$ cat config.mk
export PLATFORM = asap7
export DESIGN_NAME = truth_table_capture
export DESIGN_NICKNAME = d
export VERILOG_FILES = /design/src/rtl/truth_table_capture.sv
export SDC_FILE = /design/constraint.sdc
export NUM_CORES = 1
export LEC_CHECK = 0
export ABC_AREA = 1
export BUFFER_PORTS_ARGS = -buffer_cell BUFx2_ASAP7_75t_R
export CORE_UTILIZATION = 58
export CORNER = TC
export CTS_CLUSTER_SIZE = 28
export DETAILED_ROUTE_END_ITERATION = 8
export PLACE_DENSITY = 0.82
export SLEW_MARGIN = 15
export SYNTH_ARGS = -nofsm -noshare
export SYNTH_HDL_FRONTEND = slang
export SYNTH_SLANG_ARGS = --single-unit
$ cat constraint.sdc
# times in ps, capacitances in fF
create_clock -name clk -period 280 [get_ports clk]
set_input_delay 56 -clock clk [delete_from_list [all_inputs] [get_ports clk]]
set_output_delay 56 -clock clk [all_outputs]
set_load 0.5 [all_outputs]
$ cat src/rtl/truth_table_capture.sv
// Sweeps every input vector onto a boolean block, captures its output and grades it.
// Optional early abort on first mismatch: define TT_CAPTURE_EARLY_ABORT_EN.
module truth_table_capture #(
  parameter  int NUM_IN = 3,
  parameter  int SETTLE = 2,
  localparam int TT_W   = 2**NUM_IN,
  parameter  logic [TT_W-1:0] EXPECTED = 8'hED
) (
  input  logic              clk,
  input  logic              rst_n,
  input  logic              start,
  input  logic              f_in,
  output logic [NUM_IN-1:0] w_out,
  output logic              busy,
  output logic              done,
  output logic [TT_W-1:0]   table_out,
  output logic              pass,
  output logic [NUM_IN-1:0] fail_idx
);

  typedef enum logic [1:0] {
    IDLE,
    APPLY,
    SAMPLE,
    FINISH
  } state_t;

  // APPLY covers SETTLE cycles; SAMPLE adds the final cycle of the hold.
  localparam logic [3:0] RELOAD = 4'((SETTLE > 0) ? SETTLE - 1 : 0);
  localparam state_t     FIRST  = (SETTLE == 0) ? SAMPLE : APPLY;
  localparam logic [NUM_IN-1:0] LAST_IDX = NUM_IN'(TT_W - 1);

  state_t            state;
  logic [NUM_IN-1:0] idx;
  logic [3:0]        cnt;

  logic [TT_W-1:0]   tbl_next;
  logic [NUM_IN-1:0] first_bad;
  logic              tbl_ok;
  logic              last;
  logic              abort;

  always_comb begin
    tbl_next      = table_out;
    tbl_next[idx] = f_in;
  end

  // Scan downward so the lowest mismatching index wins.
  always_comb begin
    first_bad = '0;
    for (int i = TT_W - 1; i >= 0; i--) begin
      if (tbl_next[i] != EXPECTED[i]) begin
        first_bad = NUM_IN'(i);
      end
    end
  end

  assign tbl_ok = (tbl_next == EXPECTED);
  assign last   = (idx == LAST_IDX);

`ifdef TT_CAPTURE_EARLY_ABORT_EN
  assign abort = (f_in != EXPECTED[idx]);
`else
  assign abort = 1'b0;
`endif

  always_ff @(posedge clk or negedge rst_n) begin
    if (!rst_n) begin
      state     <= IDLE;
      idx       <= '0;
      cnt       <= '0;
      w_out     <= '0;
      busy      <= 1'b0;
      done      <= 1'b0;
      table_out <= '0;
      pass      <= 1'b0;
      fail_idx  <= '0;
    end else begin
      unique case (state)
        IDLE: begin
          done  <= 1'b0;
          w_out <= '0;
          if (start) begin
            state     <= FIRST;
            busy      <= 1'b1;
            idx       <= '0;
            cnt       <= RELOAD;
            table_out <= '0;
            pass      <= 1'b0;
            fail_idx  <= '0;
          end
        end
        APPLY: begin
          if (cnt == 4'd0) begin
            state <= SAMPLE;
          end else begin
            cnt <= cnt - 4'd1;
          end
        end
        SAMPLE: begin
          table_out <= tbl_next;
          if (last || abort) begin
            state    <= FINISH;
            busy     <= 1'b0;
            done     <= 1'b1;
            w_out    <= '0;
            pass     <= tbl_ok;
            fail_idx <= tbl_ok ? '0 : first_bad;
          end else begin
            state <= FIRST;
            idx   <= idx + 1'b1;
            w_out <= idx + 1'b1;
            cnt   <= RELOAD;
          end
        end
        FINISH: begin
          done  <= 1'b0;
          state <= IDLE;
        end
        default: begin
          state <= IDLE;
        end
      endcase
    end
  end

endmodule

==> results of run 1 <==
==> cell families after synthesis <==
logic type	synth area share
compound gates	0.213
simple gates	0.250
flops	0.444
buf+inv	0.0907
other cells	0.00197
==> path summary, 6_finish.rpt <==
check	endpoint	slack, ps
min in group clk	busy	42
hold / removal	table_out[6]	11
max in group asynchronous	w_out[2]	238
hold reg to reg	cnt[3]	58
setup / recovery	fail_idx[0]	14
setup reg to reg	fail_idx[0]	14
==> per-layer routing <==
layer / track usage / vias up
M6: 0 / 0
M4: 0.0209 / 18
M2: 0.178 / 861
M3: 0.178 / 115
M7: 0 / -
M5: 0.0264 / 0
M1: - / 592
==> power groups by stage <==
stage	logic, mW	registers (mW)	clock network (mW)
floorplan	0.215	0.159	0
global placement	0.260	0.159	0
detailed placement	0.265	0.161	0
CTS	0.274	0.154	0.0476
global route	0.292	0.154	0.0503
finish	0.278	0.152	0.0478
==> layout make-up <==
type | instances | area share
clock buffers | 3 | 0.00819
inverters | 33 | 0.0628
clock inverters | 1 | 0.00273
tie cells | 26 | 0.0426
flip-flops and latches | 26 | 0.369
multi-input cells | 97 | 0.385
repair buffers | 27 | 0.0819
well taps | 44 | 0.0480
==> cells in the final DEF, fill, tap and decap left out, drive strengths merged, types with 2 or more instances in the layout <==
master	count
OA21	2
TIEHI	26
AND2	6
OAI21	13
INV	34
AO21	12
NAND3	3
NAND2	23
DFFASRHQN	26
AND3	2
NOR2	16
AOI21	5
BUF	30
AO32	7
==> critical path, stage by stage, from the launching register on <==
cell	delay [ps]
DFFASRHQNx1	69
BUFx6f	26
AND2x2	28
NAND2x1	21
NAND2x1	15
OAI21x1	15
NOR2x1	20
NAND2x1	25
OAI21x1	16
OAI21x1	15
==> what timing repair did <==
item	4_1_cts	5_1_grt
setup buffers	1	1
gates resized for setup	0	0
pin swaps	0	0
setup endpoints to repair	3	4
gates cloned	0	0
hold endpoints to repair	0	0
==> sequential cells by signal (all words and copies together), names as in the netlist, 2 cells and up <==
register	count
table_out	8
cnt	4
fail_idx	3
idx	3
w_out	3
state	2
==> through the flow <==
stage | hold slack [ps] | worst slack, ps | util | instance area, sq um
after floorplan | 34.8 | 16.1 | - | 23.3
after global placement | 55.3 | 6.34 | 0.715 | 26.1
after detailed placement | 59.2 | 1.23 | 0.715 | 26.1
after CTS | 14.2 | 3.88 | 0.726 | 26.6
after global routing | 11.8 | 3.87 | 0.730 | 26.7
final | 11.0 | 13.7 | 0.730 | 26.7
==> impl_metrics.ini, run 1 <==
[status]
status = complete, no violations

[clocking]
clockBufferDepth = 2
cts-root-buf = BUFx2
numCtsBuffers = 3
htree_levels = 1
cts_tree = done
clk_latency_ps = 53
postCtsHoldBufs = 0
clock_sinks = 26
clkTransAtPathRegs_ps = 46

[synth]
synth_commonest_cells = 26 x DFFASRHQNx1, 25 x INVx1, 19 x NAND2x1
netlist_top_cells_area = DFFASRHQNx1 44%, NAND2x1 7.5%, OAI21x1 6.8%
ys_warn_count = 1
synth_cell_types = 32
seq_area_frac_synth = 0.444
syn_area_sq_um = 22.2
synth-seq-cells = 26
synth_top_flop_cell = DFFASRHQNx1
synthArstFlopShare = 1.00
syn_inst = 160
synthDominantCellAreaShare = 0.444
avgSynthCellArea_sq_um = 0.139
yosysMostFrequentCell = DFFASRHQNx1
yosysTopAreaCell = DFFASRHQNx1

[drt]
first_pass_iters = 2
drtAntennaViolNets = 0
avgViaCountPerCell = 6.17
dr_wl_m3_microns = 223
totalWireLength_microns = 422
first_iter_violations = 20
drc = 0
m2Wirelength_microns = 141
route.m4.wl_microns = 46
top_layer = M5
vias = 1586
wl_per_cell_microns = 1.64

[sta]
hold_viol = 0
timing.fmax_ghz = 3.76
setup_tns_ps = 0
setup_violations = 0
skew_ps = 4.51
slew_viol_final = 0
post-route-period-util = 0.951
rsz0062_at_grt = no
slew_headroom = 0.641
tightest_slew_ps = 115
period_needed_ps = 266

[global_routing]
grt_pass1_wl_microns = 702
grt_usage = 0.0825
grt_max_degree = 27
overflow = 0
grt_pass1_vias = 1520

[min_path]
hp-class = in -> async

[setup_path]
timing.rr.start = idx[0]
worstSetupStartpointType = register
critPathCaptureType = register
critical_path_arrival_ps = 302
critPathRequiredTime_ps = 316
ff2ff_path_depth = 9
cp_max_fo = 6
critPathKind = reg -> reg
crit_start = idx[0]

[final_layout]
fillerInstances = 196
regArea_sq_um = 9.86
stdcell_count = 257
syn_to_final_growth_pct = 20.4
multi_input_area_sq_um = 10.3
drive_gt1_frac = 0.272
fin_nets = 218
n_antenna_cell = 0

[die]
die_w_microns = 8.19
fp-row-count = 22
ioPinCount = 21
dieArea_sq_um = 67.0
die_h_microns = 8.19
initial_utilization = 0.607
coreArea_sq_um = 36.6

[pwr]
clkPwrFrac = 0.100
net-switching-power_uw = 230
combPwrFrac = 0.582
p_seq_frac = 0.318
irDropWorstVdd_uv = 6950
sw_frac_of_total = 0.480
total_power_uw = 478
p_leak_nw = 18.9
p_per_area_nw_per_um2 = 17900
p_int_uw = 249

[flow_run]
cap_violations = 0

[placement]
io_buffers = 20
place.gp.congestion = 0.524
dp_hpwl_microns = 334
dp_cells = 251
(Power assumes the default switching activity.)
==> run 2: changes to the inputs <==
- CORE_UTILIZATION: 58 -> 52
- PLACE_DENSITY: 0.82 -> 0.78
- clock period: 280 -> 225 ps (I/O delays scaled with it)
==> impl_metrics.ini, run 2 (synthesized netlist as in run 1, its figures left out) <==
[clocking]
clockBufferDepth = 2
postCtsHoldBufs = 0
numCtsBuffers = 3
clkTransAtPathRegs_ps = 43
cts-root-buf = BUFx2
clk_latency_ps = 50
clock_sinks = 26
htree_levels = 1
cts_tree = done

[pwr]
irDropWorstVdd_uv = 7740
p_per_area_nw_per_um2 = 24000
total_power_uw = 728
p_leak_nw = 24.9

[drt]
drtAntennaViolNets = 0
drc = 0
wl_per_cell_microns = 1.56
totalWireLength_microns = 451
vias = 1685
first_iter_violations = 7
first_pass_iters = 2
avgViaCountPerCell = 5.83

[setup_path]
critPathKind = reg -> reg
critical_path_arrival_ps = 295
worstSetupStartpointType = register
cp_max_fo = 5
critPathCaptureType = register
ff2ff_path_depth = 9
critPathRequiredTime_ps = 261
timing.rr.start = idx[1]
r2r-end = pass
rrSetupSlack_ps = -34

[sta]
skew_ps = 4.54
period_needed_ps = 259
tightest_slew_ps = 115
setup_tns_ps = -281
timing.fmax_ghz = 3.87
slew_viol_final = 0
slew_headroom = 0.641
worst_slack_ps = -33.5
setup_violations = 15
rsz0062_at_grt = yes
post-route-period-util = 1.15
hold_viol = 0

[final_layout]
stdcell_count = 289
n_antenna_cell = 0
final_common_cell = BUFx3
largest_reg_flops = 8
drive_gt1_frac = 0.416
fin_nets = 248
fin_util = 0.755
final_area_sq_um = 30.4
top_register = table_out
fillerInstances = 210
top_regs = table_out (8), cnt (4)
syn_to_final_growth_pct = 37.0
final_cell_mix = 30 x BUFx3, 26 x DFFASRHQNx1, 26 x TIEHIx1

[placement]
place.gp.congestion = 0.518
io_buffers = 20
dp_hpwl_microns = 360
placed_area_sq_um = 28.7
dp_cells = 278

[min_path]
hp-class = in -> async

[flow_run]
cap_violations = 0

[die]
dieArea_sq_um = 72.8
coreArea_sq_um = 40.2
ioPinCount = 21
fp-row-count = 23
die_h_microns = 8.53
die_w_microns = 8.53
initial_utilization = 0.551

[global_routing]
top_usage_layer = M3
grt_use_m4 = 0.0189
grt_pass1_wl_microns = 755
grt_max_degree = 27
overflow = 0
grt_usage = 0.0844
grtUsagem3 = 0.200
m2_usage = 0.161
grt_pass1_vias = 1712

[status]
status = finished, violations left
violations = setup timing
## run 2: cell types whose count changed in the layout (fill, tap and decap cells not counted), sizes merged
cell  previous run  this run
BUF             30        61
INV             34        33
## run 2: worst max path at each step
stage                   from     endpoint  depth (start not counted)
floorplan           state[0]  fail_idx[1]                          8
global placement    state[0]  fail_idx[1]                          7
detailed placement    idx[1]         pass                         10
CTS                   idx[1]  fail_idx[2]                          9
global route          idx[0]         pass                          9
finish                idx[1]         pass                          9
## run 2: power by group
group	switching, mW	leakage (nW)	internal, mW
Combinational	0.252	20.6	0.224
Clock	0.0399	0.443	0.0288
Sequential	0.0246	3.93	0.159
## run 2: final cells by class
type,count,area [sq um],share of cell area
repair buffers,57,5.10,0.168
inverters,33,1.75,0.0576
clock buffers,4,0.394,0.0129
tie cells,26,1.14,0.0374
flip-flops and latches,26,9.86,0.324
well taps,46,1.34,0.0441
multi-input cells,97,10.8,0.356
## run 2: repair_timing
action,CTS,global route
setup endpoints to repair,19,23
endpoints found under the hold margin,0,0
setup buffers,6,4
pin swaps,13,15
gates resized for setup,8,10
## run 2: worst max-delay path, cell delays in order, from the launching register on
cell	delay [ps]
DFFASRHQNx1	69
BUFx6f	27
NOR2x2	21
NAND2x2	15
NAND2x1	17
NAND2x1	17
AOI21x1	25
NAND2x2	17
NOR2x1	13
AO21x2	21
## run 2: metal layers
| layer | routed length, microns | share of wire |
|---|---|---|
| M2 | 148 | 0.33 |
| M3 | 252 | 0.56 |
| M4 | 33 | 0.073 |
| M5 | 16 | 0.035 |
| M6 | 0 | 0 |
| M7 | 0 | 0 |
## run 2: stage by stage
| step | hold slack, ps | setup slack (ps) |
|---|---|---|
| 6_report | 3.53 | -33.5 |
| 5_1_grt | 4.90 | -42.5 |
| 4_1_cts | 5.72 | -34.1 |
| 3_5_place_dp | 54.9 | -31.0 |
| 3_3_place_gp | 54.3 | -23.5 |
| 2_1_floorplan | 23.8 | -38.9 |
==> run 3: changes to the inputs <==
- CORE_ASPECT_RATIO: not set -> 0.6
- SKIP_CTS_REPAIR_TIMING: not set -> 1
==> impl_metrics.ini, run 3 (synthesized netlist as in run 1, its figures left out) <==
[status]
status = finished, violations left
violations = setup timing

[sta]
slew_viol_final = 0
worst_slack_ps = -36.4
tightest_slew_ps = 114
slew_headroom = 0.645
rsz0062_at_grt = yes
period_needed_ps = 261
skew_ps = 7.33
timing.fmax_ghz = 3.83
post-route-period-util = 1.16
setup_violations = 16
hold_viol = 0

[setup_path]
ff2ff_path_depth = 9
critPathKind = reg -> reg
critical_path_arrival_ps = 296
critPathRequiredTime_ps = 259
critPathCaptureType = register
worstSetupStartpointType = register
rrSetupSlack_ps = -36
cp_max_fo = 5

[die]
dieArea_sq_um = 73.7
coreArea_sq_um = 40.7
die_h_microns = 7.06
die_w_microns = 10.4
initial_utilization = 0.546
ioPinCount = 21
fp-row-count = 18

[clocking]
clockBufferDepth = 2
htree_levels = 1
clkTransAtPathRegs_ps = 49
cts-root-buf = BUFx2
cts_tree = done
clock_sinks = 26
clk_latency_ps = 53
numCtsBuffers = 3

[drt]
first_iter_violations = 35
totalWireLength_microns = 446
avgViaCountPerCell = 6.07
drtAntennaViolNets = 0
vias = 1675
drc = 0
wl_per_cell_microns = 1.62
first_pass_iters = 3

[min_path]
hp-class = in -> async

[flow_run]
cap_violations = 0

[final_layout]
final_cell_mix = 27 x BUFx3, 26 x DFFASRHQNx1, 26 x TIEHIx1
syn_to_final_growth_pct = 32.2
fin_nets = 245
drive_gt1_frac = 0.371
final_common_cell = BUFx3
top_register = table_out
largest_reg_flops = 8
n_antenna_cell = 0
stdcell_count = 276
top_regs = table_out (8), cnt (4)

[placement]
place.gp.congestion = 0.585
dp_hpwl_microns = 344
pre_cts_slack_ps = -27.2
dp_cells = 267
io_buffers = 20

[pwr]
irDropWorstVdd_uv = 8180
p_per_area_nw_per_um2 = 23800
p_leak_nw = 23.5

[global_routing]
grt_pass1_wl_microns = 721
grt_max_degree = 27
overflow = 0
grt_pass1_vias = 1567
grt_usage = 0.0745
-- run 3: cell types whose count changed in the layout (fill, tap and decap cells not counted), moves of 3 or more --
cell,before,now
NAND2x1,14,17
INVx2,7,4
INVx1,21,25
BUFx3,30,27
NAND2x2,9,6
-- run 3: power by group --
part / switching, mW / internal, mW
Sequential: 0.0258 / 0.159
Clock: 0.0432 / 0.0158
Combinational: 0.240 / 0.213
-- run 3: path summary, 6_finish.rpt --
check,to,start
setup / recovery,fail_idx[0],idx[1]
hold / removal,pass,rst_n
setup reg to reg,fail_idx[0],idx[1]
hold reg to reg,cnt[3],cnt[3]
max in group asynchronous,table_out[1],rst_n
min in group clk,busy,start
-- run 3: per-layer routing --
metal  routed length (microns)  global-route usage
M5                          11              0.0130
M7                           0                   0
M2                         175               0.181
M6                           0                   0
M3                         205               0.143
M4                          54              0.0283
-- run 3: layout make-up --
cell class / instances / area [sq um]
clock buffers: 3 / 0.219
repair buffers: 54 / 4.81
well taps: 36 / 1.05
fillers: 198 / 11.3
inverters: 33 / 1.68
multi-input cells: 97 / 10.5
clock inverters: 1 / 0.0729
flip-flops and latches: 26 / 9.86
tie cells: 26 / 1.14
-- run 3: per-stage QoR --
step                power, mW  cell area, sq um  setup TNS, ps  hold slack, ps   util
finish                  0.697              29.3           -327            2.15  0.721
global route            0.722              29.3           -448            4.08  0.721
CTS                     0.660              28.5           -308            2.94  0.701
global placement        0.595              28.2           -196            55.6  0.694
floorplan               0.468              23.4           -226            23.8      -
detailed placement      0.602              28.2           -221            56.3  0.694
-- run 3: worst max-delay path, stage by stage (launching register included) --
cell and delay, ps:
DFFASRHQNx1 69, BUFx6f 26, AND2x2 26, NAND2x1 18, NAND2x1 15, OAI21x1 16
NOR2x1 17, NAND2x1 27, OAI21x1 15, OAI21x1 13
